<file path="config.mk">
export PLATFORM = asap7
export DESIGN_NAME = ps2_rx_frame
export DESIGN_NICKNAME = d
export VERILOG_FILES = /design/src/rtl/ps2_rx_frame.sv
export SDC_FILE = /design/constraint.sdc
export NUM_CORES = 1
export LEC_CHECK = 0
export BUFFER_PORTS_ARGS = -buffer_cell BUFx4_ASAP7_75t_R
export CAP_MARGIN = 20
export CORE_ASPECT_RATIO = 2
export CORE_UTILIZATION = 46
export CORNER = TC
export CTS_BUF_LIST = BUFx4_ASAP7_75t_R
export DETAILED_ROUTE_END_ITERATION = 10
export PLACE_DENSITY = 0.73
export REMOVE_ABC_BUFFERS = 1
export SLEW_MARGIN = 0
export SYNTH_ARGS = -nofsm -noshare
export SYNTH_HDL_FRONTEND = slang
export SYNTH_SLANG_ARGS = --single-unit
</file>
<file path="constraint.sdc">
# times in ps, capacitances in fF
create_clock -name i_clk -period 460 [get_ports i_clk]
set_clock_uncertainty 5 [all_clocks]
set_input_delay 46 -clock i_clk [delete_from_list [all_inputs] [get_ports i_clk]]
set_output_delay 46 -clock i_clk [all_outputs]
set_load 2 [all_outputs]
</file>
<file path="src/rtl/ps2_rx_frame.sv">
// ps2_rx_frame: PS/2 device-to-host frame receiver.
// Synchronises and glitch-filters the PS/2 lines, then deserialises 11-bit
// frames (start, 8 data LSB-first, odd parity, stop). Each good byte is
// presented on o_data with a one-cycle o_valid strobe.
// Optional feature macro: PS2_RX_TIMEOUT_EN. When it is defined, a partial
// frame is aborted with o_frame_err after TIMEOUT_CYCLES cycles without a
// falling edge.
module ps2_rx_frame #(
  parameter int unsigned SYNC_STAGES    = 2,
  parameter int unsigned FILTER_LEN     = 8,
  parameter int unsigned TIMEOUT_CYCLES = 50000
) (
  input  logic       i_clk,
  input  logic       i_rst,
  input  logic       i_ps2_clk,
  input  logic       i_ps2_data,
  output logic [7:0] o_data,
  output logic       o_valid,
  output logic       o_parity_err,
  output logic       o_frame_err,
  output logic       o_busy
);

  localparam int unsigned FILT_W = $clog2(FILTER_LEN + 1);

  // Elaboration-time parameter sanity checks
  if (SYNC_STAGES < 2) begin : g_bad_sync
    $error("ps2_rx_frame: SYNC_STAGES must be at least 2");
  end
  if (FILTER_LEN < 1) begin : g_bad_filter
    $error("ps2_rx_frame: FILTER_LEN must be at least 1");
  end
  if (TIMEOUT_CYCLES < 1) begin : g_bad_timeout
    $error("ps2_rx_frame: TIMEOUT_CYCLES must be at least 1");
  end

  typedef enum logic [1:0] {
    IDLE   = 2'd0,
    DATA   = 2'd1,
    PARITY = 2'd2,
    STOP   = 2'd3
  } state_t;

  logic [SYNC_STAGES-1:0] clk_sync;
  logic [SYNC_STAGES-1:0] dat_sync;
  logic                   clk_s;
  logic                   dat_s;

  logic                   filt_clk;
  logic [FILT_W-1:0]      filt_cnt;
  logic                   fall;

  state_t                 state;
  logic [2:0]             bit_cnt;
  logic [7:0]             shreg;
  logic                   par_bit;

  assign clk_s = clk_sync[SYNC_STAGES-1];
  assign dat_s = dat_sync[SYNC_STAGES-1];

  // Multi-flop synchronisers; both lines idle high
  always_ff @(posedge i_clk) begin
    if (i_rst) begin
      clk_sync <= '1;
      dat_sync <= '1;
    end else begin
      clk_sync <= {clk_sync[SYNC_STAGES-2:0], i_ps2_clk};
      dat_sync <= {dat_sync[SYNC_STAGES-2:0], i_ps2_data};
    end
  end

  // Clock glitch filter: follow the synchronised level only after it has
  // differed for FILTER_LEN consecutive cycles; emit a strobe on 1->0
  always_ff @(posedge i_clk) begin
    if (i_rst) begin
      filt_clk <= 1'b1;
      filt_cnt <= '0;
      fall     <= 1'b0;
    end else begin
      fall <= 1'b0;
      if (clk_s != filt_clk) begin
        if (filt_cnt == FILT_W'(FILTER_LEN - 1)) begin
          filt_clk <= clk_s;
          filt_cnt <= '0;
          fall     <= filt_clk;
        end else begin
          filt_cnt <= filt_cnt + 1'b1;
        end
      end else begin
        filt_cnt <= '0;
      end
    end
  end

`ifdef PS2_RX_TIMEOUT_EN
  localparam int unsigned TO_W = $clog2(TIMEOUT_CYCLES + 1);
  logic [TO_W-1:0] to_cnt;
`endif

  // Frame FSM: deserialise on fall strobes, check and publish on the stop bit
  always_ff @(posedge i_clk) begin
    if (i_rst) begin
      state        <= IDLE;
      bit_cnt      <= '0;
      shreg        <= '0;
      par_bit      <= 1'b0;
      o_data       <= '0;
      o_valid      <= 1'b0;
      o_parity_err <= 1'b0;
      o_frame_err  <= 1'b0;
      o_busy       <= 1'b0;
`ifdef PS2_RX_TIMEOUT_EN
      to_cnt       <= '0;
`endif
    end else begin
      o_valid      <= 1'b0;
      o_parity_err <= 1'b0;
      o_frame_err  <= 1'b0;

      case (state)
        IDLE: begin
          // A high start bit is ignored silently
          if (fall && !dat_s) begin
            state   <= DATA;
            bit_cnt <= '0;
            o_busy  <= 1'b1;
          end
        end
        DATA: begin
          if (fall) begin
            shreg   <= {dat_s, shreg[7:1]};
            bit_cnt <= bit_cnt + 3'd1;
            if (bit_cnt == 3'd7) begin
              state <= PARITY;
            end
          end
        end
        PARITY: begin
          if (fall) begin
            par_bit <= dat_s;
            state   <= STOP;
          end
        end
        STOP: begin
          if (fall) begin
            state  <= IDLE;
            o_busy <= 1'b0;
            if (!dat_s) begin
              o_frame_err <= 1'b1;
            end else if (^{shreg, par_bit} == 1'b0) begin
              o_parity_err <= 1'b1;
            end else begin
              o_data  <= shreg;
              o_valid <= 1'b1;
            end
          end
        end
        default: begin
          state  <= IDLE;
          o_busy <= 1'b0;
        end
      endcase

`ifdef PS2_RX_TIMEOUT_EN
      // Abort a stalled partial frame; never coincides with a fall strobe
      if (state == IDLE || fall) begin
        to_cnt <= '0;
      end else if (to_cnt == TO_W'(TIMEOUT_CYCLES - 1)) begin
        to_cnt      <= '0;
        state       <= IDLE;
        o_busy      <= 1'b0;
        o_frame_err <= 1'b1;
      end else begin
        to_cnt <= to_cnt + 1'b1;
      end
`endif
    end
  end

endmodule
</file>
* After elaboration in Yosys (flattened, before gate mapping)
Index checks and enable logic that the tools add are counted.
** Storage, ports and cells
- Flip-flop bits (word level) :: 36
- Input port bits :: 4
- Output and inout port bits :: 12
- Logic and storage cells :: 64
** Operators by class
- Add/subtract/negate cells :: 2
- Equality and inequality tests :: 11
- Multiplexer cells :: 15
- Bitwise gates (word level) :: 5
- Reductions and logical operators :: 17
** Operators by type and width (count)
- $mux W2 :: 5
- $ne A2 B2 Y1 const B :: 5
- $reduce_or A3 Y1 :: 3
- $reduce_xor A9 Y1 :: 1
- $pmux W2 S4 :: 1
- $mux W3 :: 2
- $pmux W3 S2 :: 1
- $reduce_and A2 Y1 :: 3
- $reduce_and A3 Y1 :: 2
- $mux W1 :: 5
- $not A1 Y1 :: 5
- $reduce_and A5 Y1 :: 1
- $add A4 B1 Y4 const B :: 1
- $eq A2 B2 Y1 const B :: 2
- $eq A4 B3 Y1 const B :: 1
- $reduce_and A4 Y1 :: 1
- $reduce_bool A2 Y1 :: 2
- $reduce_or A4 Y1 :: 1
- $add A3 B1 Y3 const B :: 1
- $eq A3 B3 Y1 const B :: 1
- $eq A2 B1 Y1 const B :: 1
- $logic_not A2 Y1 :: 1
- $pmux W1 S2 :: 1
- $logic_and A1 B1 Y1 :: 1
- other kinds (2) :: 2

* Longest topological paths before layout
Gate-level depths: netlist of run 1.
- Depth in word-level cells :: 4
- Gate-level depth with buffers :: 6
- Depth with buffers taken out :: 6

* Worst setup path before layout of run 1
No wires, ideal clock.
- Path kind :: flip-flop to flip-flop
- Start :: register shreg[0]
- End :: register o_data[0]
- Setup time :: 21.1 ps
- Arrival time :: 247.0 ps
- Setup slack :: 186.9 ps
- Cell stages (with the launch flop) :: 7
- Buffers on the path :: 0
- Period minus slack after synthesis :: 273.1 ps
- Cell sequence :: DFFHQNx1 -> XNOR2x2 -> XNOR2x1 -> XNOR2x1 -> XNOR2x1 -> OA211x2 -> AOI21x1
** On the way
- Cells in the longest elaborated chain, start to end :: 2
** RTL lines
- start, declared :: line 55 : logic [7:0] shreg;
- start signal, assigned :: line 131 : shreg <= {dat_s, shreg[7:1]};
- $reduce_xor A9 Y1 :: line 150 : end else if (^{shreg, par_bit} == 1'b0) begin
- $reduce_and A4 Y1 (no source line)
- end signal, assigned :: line 153 : o_data <= shreg;
- end, declared :: line 17 : output logic [7:0] o_data,
Parallel ways exist; a longest one is shown, timed or not.
A chain may end at the register's enable or synchronous reset.

* Worst setup path in the final report of run 1
- Start :: register shreg[4]
- End :: register o_data[2]
** On the way
- Cells in the longest elaborated chain, start to end :: 2
** RTL lines (line)
- $reduce_xor A9 Y1 :: 150
- $reduce_and A4 Y1 (no source line)
No other way between the ends.

==> out/results.env, run 1 <==
CRITICAL_PATH.MAX_FANOUT=10
DETAILROUTE.VIA_COUNT=1389
DIE_W_UM=7.01
ROUTED_WIRE_LENGTH_PER_INSTANCE_UM=1.34
MAX_FREQ_MHz=3550
TIMING_HOLD_VIOLATIONS_FINAL=0
CORE.ROWCOUNT=36
PORTION_OF_THE_POST_SYNTHESIS_AREA_USED_BY_SEQUENTIAL_ELEMENTS=0.455
TOTAL_NEGATIVE_SLACK_FOR_SETUP_CHECKS_PS=0
WORSTMARGINPINSLEW_PS=125
GRT-OVFL-TOTAL=0
AVGSYNTHCELLAREA_SQ_UM=0.133
TIMING.SETUP.CRITICAL_PATH_CLASS='register to register'
POST_CTS.REPAIR.SETUP_BUFFERS=0
SYNTH_LARGEST_TYPE_AREA_FRACTION=0.455
LAYOUTNONFILLERINSTCOUNT=260
YS.WARNINGS.COUNT=1
STATUS='complete, no violations'
MAXIMUM_NUMBER_OF_BUFFERS_FROM_CLOCK_ROOT_TO_SINK=2
POWER_DENSITY_nW_PER_UM2=5560
SLEW_VIOL_FINAL=0
CLK_PIN_SLEW_WORST_PATHS_PS=21
QUANTITY_OF_HOLD_FIXING_BUFFERS_ADDED_AFTER_CTS=0
VDD_DROP_MAX_mV=2.54
WORST_SETUP_PATH_END_KIND='register'
YOSYS_REGISTER_BITS=36
WIRE_LENGTH_OF_THE_FIRST_GLOBAL_ROUTING_PASS_UM=608
OVERALL_DIE_AREA_SQ_UM=84.1
SYNTH_CELL_TYPE_COUNT=25
GR-USAGE-ALL-LAYERS=0.0551
FINALWORSTPATHREQUIREDPERIOD_PS=282
POST-SYNTH-TOP-AREA-CELL='DFFHQNx1_ASAP7_75t_R'
POST-ROUTE-PERIOD-UTIL=0.613
PLACE_CONGESTION=0.511
ANTENNA_VIOLATING_NETS_POST_ROUTE=0
POWER.LEAKAGE_uW=0.0263
NUMBER_OF_PLACED_INSTANCES_WITH_TAPS_INCLUDED=253
GRT_MAX_DEGREE=25
DRIVE_GT1_FRAC=0.356
SYNTHCELLS=173
ANTENNADIODECOUNT=0
CTS.REPAIR.RESIZED=0
COMMONEST_CELLS_AFTER_ROUTING_FILL_AND_TAPS_ASIDE='DFFHQNx1_ASAP7_75t_R (36), INVx1_ASAP7_75t_R (30), BUFx4_ASAP7_75t_R (20)'
DRT-PASS1-ITER-COUNT=2
WIRELENGTH_UM=348
CLKLATENCYLATEPIN_PS=55
DRV_CAP=0
AREA_OF_THE_PLACEABLE_CORE_SQ_UM=48.3
FIRST_GLOBAL_VIAS=1397
CRITICAL_PATH.STARTPOINT_TYPE='register'
PLACE_HPWL_UM=264
POST_SYNTH_DESIGN_CELL_AREA_SQ_UM=23.1
FINAL_NET_COUNT=192
POST-LAYOUT-TOTAL-POWER_uW=149
FILL_CELLS=256
WORST_EP_REQUIRED_TIME_PS=497
HTREE_NUM_LEVELS=2
FINISH.UTILIZATION=0.555
INITIAL_UTILIZATION=0.477
POST_SYNTH_MAIN_AREA_CONTRIBUTORS='DFFHQNx1_ASAP7_75t_R (46%), OA211x2_ASAP7_75t_R (9.1%), INVx1_ASAP7_75t_R (5.7%)'
HOLDCRITPATHCLASS='input port to register'
NUMBER_OF_CTS_INSERTED_BUFFERS=5
FINALSETUPVIOLCOUNT=0
MOSTFREQUENTLAYOUTCELL='DFFHQNx1_ASAP7_75t_R'
SYN2LAYOUT_AREA_GROWTH_PCT=16.3
CTS_ROOT_BUF='BUFx4_ASAP7_75t_R'
CLOCK_SINKS=36
COUNT_OF_BOUNDARY_I_O_PINS=16
SLEW_HEADROOM=0.611
ENDPOINT_ARRIVAL_TIME_ON_THE_CRITICAL_PATH_PS=319
TRITONCTS='built'
VIAS_PER_CELL=5.34
DRC=0
PORT_BUFFERS=15
DRT_FIRST_ITER_VIOLATIONS=51
RSZ_0062_RAISED_AFTER_GLOBAL_ROUTING='false'
FLOORPLAN.DIE.HEIGHT_UM=12.0
-- stage by stage --
step	setup slack [ps]	cell area, sq um	hold WS (ps)
5_1_grt	167	26.8	12.0
2_1_floorplan	187	22.5	38.2
3_5_place_dp	176	26.2	41.6
6_report	178	26.8	14.7
4_1_cts	178	26.8	14.2
3_3_place_gp	179	26.2	41.2
-- where the power goes --
part / leakage [uW] / switching, uW / internal, uW
Clock: 0.000699 / 29.5 / 20.8
Sequential: 0.00788 / 0.641 / 92.9
Combinational: 0.0178 / 2.80 / 2.17
Total: 0.0263 / 32.9 / 116
-- registers in the layout (all words and copies together) (netlist names) --
name / count
bit_cnt: 3
clk_sync: 2
dat_sync: 2
fall: 1
filt_clk: 1
filt_cnt: 4
o_busy: 1
o_data: 8
o_frame_err: 1
o_parity_err: 1
o_valid: 1
par_bit: 1
shreg: 8
state: 2
-- cell families after synthesis --
| kind of cell | after synthesis | share of synthesized area |
|---|---|---|
| xor+xnor | 10 | 0.0721 |
| simple gates | 45 | 0.181 |
| compound gates | 45 | 0.213 |
| flops | 36 | 0.455 |
| buf+inv | 37 | 0.0791 |
-- cells in the mapped netlist (all sizes together) --
master,n
AND2,2
AND3,7
AND4,1
AND5,1
AO21,11
AOI21,9
BUF,7
DFFHQN,36
INV,30
NAND2,9
NOR2,5
NOR3,1
OA21,5
OA211,18
OA22,1
OAI21,1
OR2,10
OR3,6
OR4,3
XNOR2,7
XOR2,3
-- final timing paths --
kind               startpoint           to  slack, ps  cells after the start
hold reg to reg   dat_sync[0]  dat_sync[1]         42                      1
hold / removal     i_ps2_data  dat_sync[0]         15                      2
setup / recovery     shreg[4]    o_data[2]        178                      6
setup reg to reg     shreg[4]    o_data[2]        178                      6
-- worst max-delay path, cell delays in order, from the launching register on --
cell                  delay (ps)
DFFHQNx1_ASAP7_75t_R          63
XNOR2x2_ASAP7_75t_R           42
XNOR2x1_ASAP7_75t_R           23
XNOR2x1_ASAP7_75t_R           26
XNOR2x1_ASAP7_75t_R           41
OA211x2_ASAP7_75t_R           54
AOI21x1_ASAP7_75t_R           13
-- metal layers --
| layer | vias to the layer above | routed length [um] | track usage |
|---|---|---|---|
| M2 | 738 | 121 | 0.101 |
| M1 | 591 | - | - |
| M7 | - | 0 | 0 |
| M4 | 11 | 16 | 0.0162 |
| M3 | 49 | 200 | 0.128 |
| M5 | 0 | 9 | 0.0190 |
| M6 | 0 | 0 | 0 |
-- final cells by class --
type	instances	area, sq um	share of cell area
flip-flops and latches	36	10.5	0.392
well taps	72	2.10	0.0783
inverters	30	1.31	0.0490
repair buffers	15	1.53	0.0571
multi-input cells	100	10.7	0.400
clock inverters	2	0.117	0.00435
clock buffers	5	0.510	0.0190
(Power assumes the default switching activity.)
==> run 2: changes to the inputs <==
Clock period 460 ps to 290 ps, I/O delays scaled along.
==> run 2 against run 1 <==
Against the previous run:
- clock-buffer cell count unchanged
- non-clock buffer count up 6
- sequential power increased by 58%
- power increased by 61%
- critical path type unchanged
- fmax increased by 2.0%
==> out/results.env, run 2 (same netlist as run 1, synthesis figures left out) <==
CLOCK_SINKS=36  # unchanged
COUNT_OF_BOUNDARY_I_O_PINS=16  # unchanged
WORST_EP_REQUIRED_TIME_PS=329  # -168 ps
DRT_FIRST_ITER_VIOLATIONS=25  # -51%
HOLDCRITPATHCLASS='input port to register'
SLEW_VIOL_FINAL=0  # unchanged
VDD_DROP_MAX_mV=4.92  # +94%
NUMBER_OF_PLACED_INSTANCES_WITH_TAPS_INCLUDED=257  # +1.6%
NUMBER_OF_CTS_INSERTED_BUFFERS=5  # unchanged
CTS_ROOT_BUF='BUFx4_ASAP7_75t_R'
ROUTED_WIRE_LENGTH_PER_INSTANCE_UM=1.27  # -4.9%
DRC=0  # unchanged
RSZ_0062_RAISED_AFTER_GLOBAL_ROUTING='false'
HTREE_NUM_LEVELS=2  # unchanged
INITIAL_UTILIZATION=0.477  # unchanged
WORSTMARGINPINSLEW_PS=124  # -0.780 ps
CRITICAL_PATH.MAX_FANOUT=5  # -5
TIMING_HOLD_VIOLATIONS_FINAL=0  # unchanged
LAYOUTNONFILLERINSTCOUNT=268  # +3.1%
SYN2LAYOUT_AREA_GROWTH_PCT=19.7
FF_LATCH_AREA_SQ_UM=10.5  # unchanged
WL_M2_UM=115  # -5.0%
WORST_SETUP_PATH_END_KIND='register'
MOSTFREQUENTLAYOUTCELL='DFFHQNx1_ASAP7_75t_R'
FINAL_NET_COUNT=199  # +3.6%
FILL_CELLS=246  # -3.9%
OVERALL_DIE_AREA_SQ_UM=84.1  # unchanged
GR-USAGE-ALL-LAYERS=0.0549  # -0.000190
CRITICAL_PATH.STARTPOINT_TYPE='register'
CLK_PIN_SLEW_WORST_PATHS_PS=24  # +3 ps
DETAILROUTE.VIA_COUNT=1423  # +2.4%
PLACE_CONGESTION=0.499  # -2.3%
PORT_BUFFERS=15  # unchanged
CORE.ROWCOUNT=36  # unchanged
DETAILROUTE.WIRELENGTH.M3_UM=200  # unchanged
FINALSETUPVIOLCOUNT=0  # unchanged
FLOORPLAN.DIE.HEIGHT_UM=12.0  # unchanged
WIRELENGTH_UM=341  # -2.0%
COMMONEST_CELLS_AFTER_ROUTING_FILL_AND_TAPS_ASIDE='DFFHQNx1_ASAP7_75t_R (36), INVx1_ASAP7_75t_R (30), BUFx4_ASAP7_75t_R (20)'
FINALWORSTPATHREQUIREDPERIOD_PS=276  # -5.66 ps
SLEW_HEADROOM=0.613  # +0.00244
ROUTED.TOP_LAYER='M5'
TRITONCTS='built'
PLACE_HPWL_UM=259  # -1.7%
DRIVE_GT1_FRAC=0.378  # +0.0212
POWER_DENSITY_nW_PER_UM2=8680  # +56%
AREA_OF_THE_PLACEABLE_CORE_SQ_UM=48.3  # unchanged
MAX_FREQ_MHz=3620  # +2.0%
CLKLATENCYLATEPIN_PS=56  # about the same
ANTENNADIODECOUNT=0  # unchanged
MAXIMUM_NUMBER_OF_BUFFERS_FROM_CLOCK_ROOT_TO_SINK=2  # unchanged
LARGESTREGISTERS='o_data: 8 flops, shreg: 8 flops, filt_cnt: 4 flops'
STATUS='complete, no violations'
ANTENNA_VIOLATING_NETS_POST_ROUTE=0  # unchanged
GRT-OVFL-TOTAL=0  # unchanged
POST_CTS.REPAIR.SETUP_BUFFERS=0  # unchanged
DETAILROUTE.WIRELENGTH.M4_UM=14  # -13%
TIMING.SETUP.CRITICAL_PATH_CLASS='register to register'
VIAS_PER_CELL=5.31  # -0.61%
GRT_MAX_DEGREE=25  # unchanged
WIRE_LENGTH_OF_THE_FIRST_GLOBAL_ROUTING_PASS_UM=604  # -0.66%
DRV_CAP=0  # unchanged
DRT-PASS1-ITER-COUNT=2  # unchanged
POWER.LEAKAGE_uW=0.0278  # +5.6%
DIE_W_UM=7.01  # unchanged
ENDPOINT_ARRIVAL_TIME_ON_THE_CRITICAL_PATH_PS=315  # -3 ps
FIRST_GLOBAL_VIAS=1414  # +1.2%
POST-ROUTE-PERIOD-UTIL=0.953  # +0.340
AREA_OF_COMBINATIONAL_CELLS_WITH_MULTIPLE_INPUTS_SQ_UM=10.9  # +1.6%
TOTAL_NEGATIVE_SLACK_FOR_SETUP_CHECKS_PS=0  # unchanged
FINISH.UTILIZATION=0.571  # +0.0163
[run 2: where the power goes]
part,switching [uW],internal [uW]
logic,4.59,3.78
clock network,48.9,33.8
registers,1.00,147
total,54.5,185
[run 2: metal layers]
metal | vias up | track usage
M7 | - | 0
M6 | 0 | 0
M5 | 0 | 0.0242
M4 | 9 | 0.0143
M3 | 44 | 0.127
M2 | 763 | 0.0983
M1 | 607 | -
[run 2: path summary, 6_finish.rpt]
kind	startpoint	to	slack (ps)	depth (start not counted)
max reg2reg	shreg[3]	o_data[6]	14	6
min reg2reg	dat_sync[0]	dat_sync[1]	42	1
max	shreg[3]	o_data[6]	14	6
min	i_rst	state[1]	4	2
[run 2: what timing repair did]
action / 4_1_cts / 5_1_grt
endpoints found under the hold margin: 2 / 0
resized for setup: 0 / 0
setup endpoints to repair: 0 / 4
hold buffers: 2 / 0
[run 2: worst max-delay path: stages (launching register included)]
cell                  delay [ps]
DFFHQNx1_ASAP7_75t_R          63
XNOR2x2_ASAP7_75t_R           41
XNOR2x1_ASAP7_75t_R           23
XNOR2x1_ASAP7_75t_R           32
XNOR2x1_ASAP7_75t_R           38
OA211x2_ASAP7_75t_R           49
AOI21x1_ASAP7_75t_R           13
[run 2: area by class of cell]
| type | count | area share |
|---|---|---|
| clock inverter | 3 | 0.00634 |
| multi-input combinational | 101 | 0.395 |
| timing repair buffer | 21 | 0.0756 |
| clock buffer | 5 | 0.0185 |
| tap | 72 | 0.0761 |
| sequential | 36 | 0.381 |
| inverter | 30 | 0.0476 |
[run 2: stage by stage]
| stage | total power [uW] | instance area (sq um) | hold slack [ps] | worst slack (ps) |
|---|---|---|---|---|
| after CTS | 241 | 27.4 | 4.23 | 8.61 |
| after floorplan | 159 | 22.5 | 21.2 | 16.9 |
| after global placement | 162 | 26.6 | 41.2 | 10.1 |
| final | 239 | 27.6 | 3.50 | 13.7 |
| after global routing | 245 | 27.6 | 4.95 | 5.91 |
| after detailed placement | 163 | 26.6 | 41.8 | 6.28 |
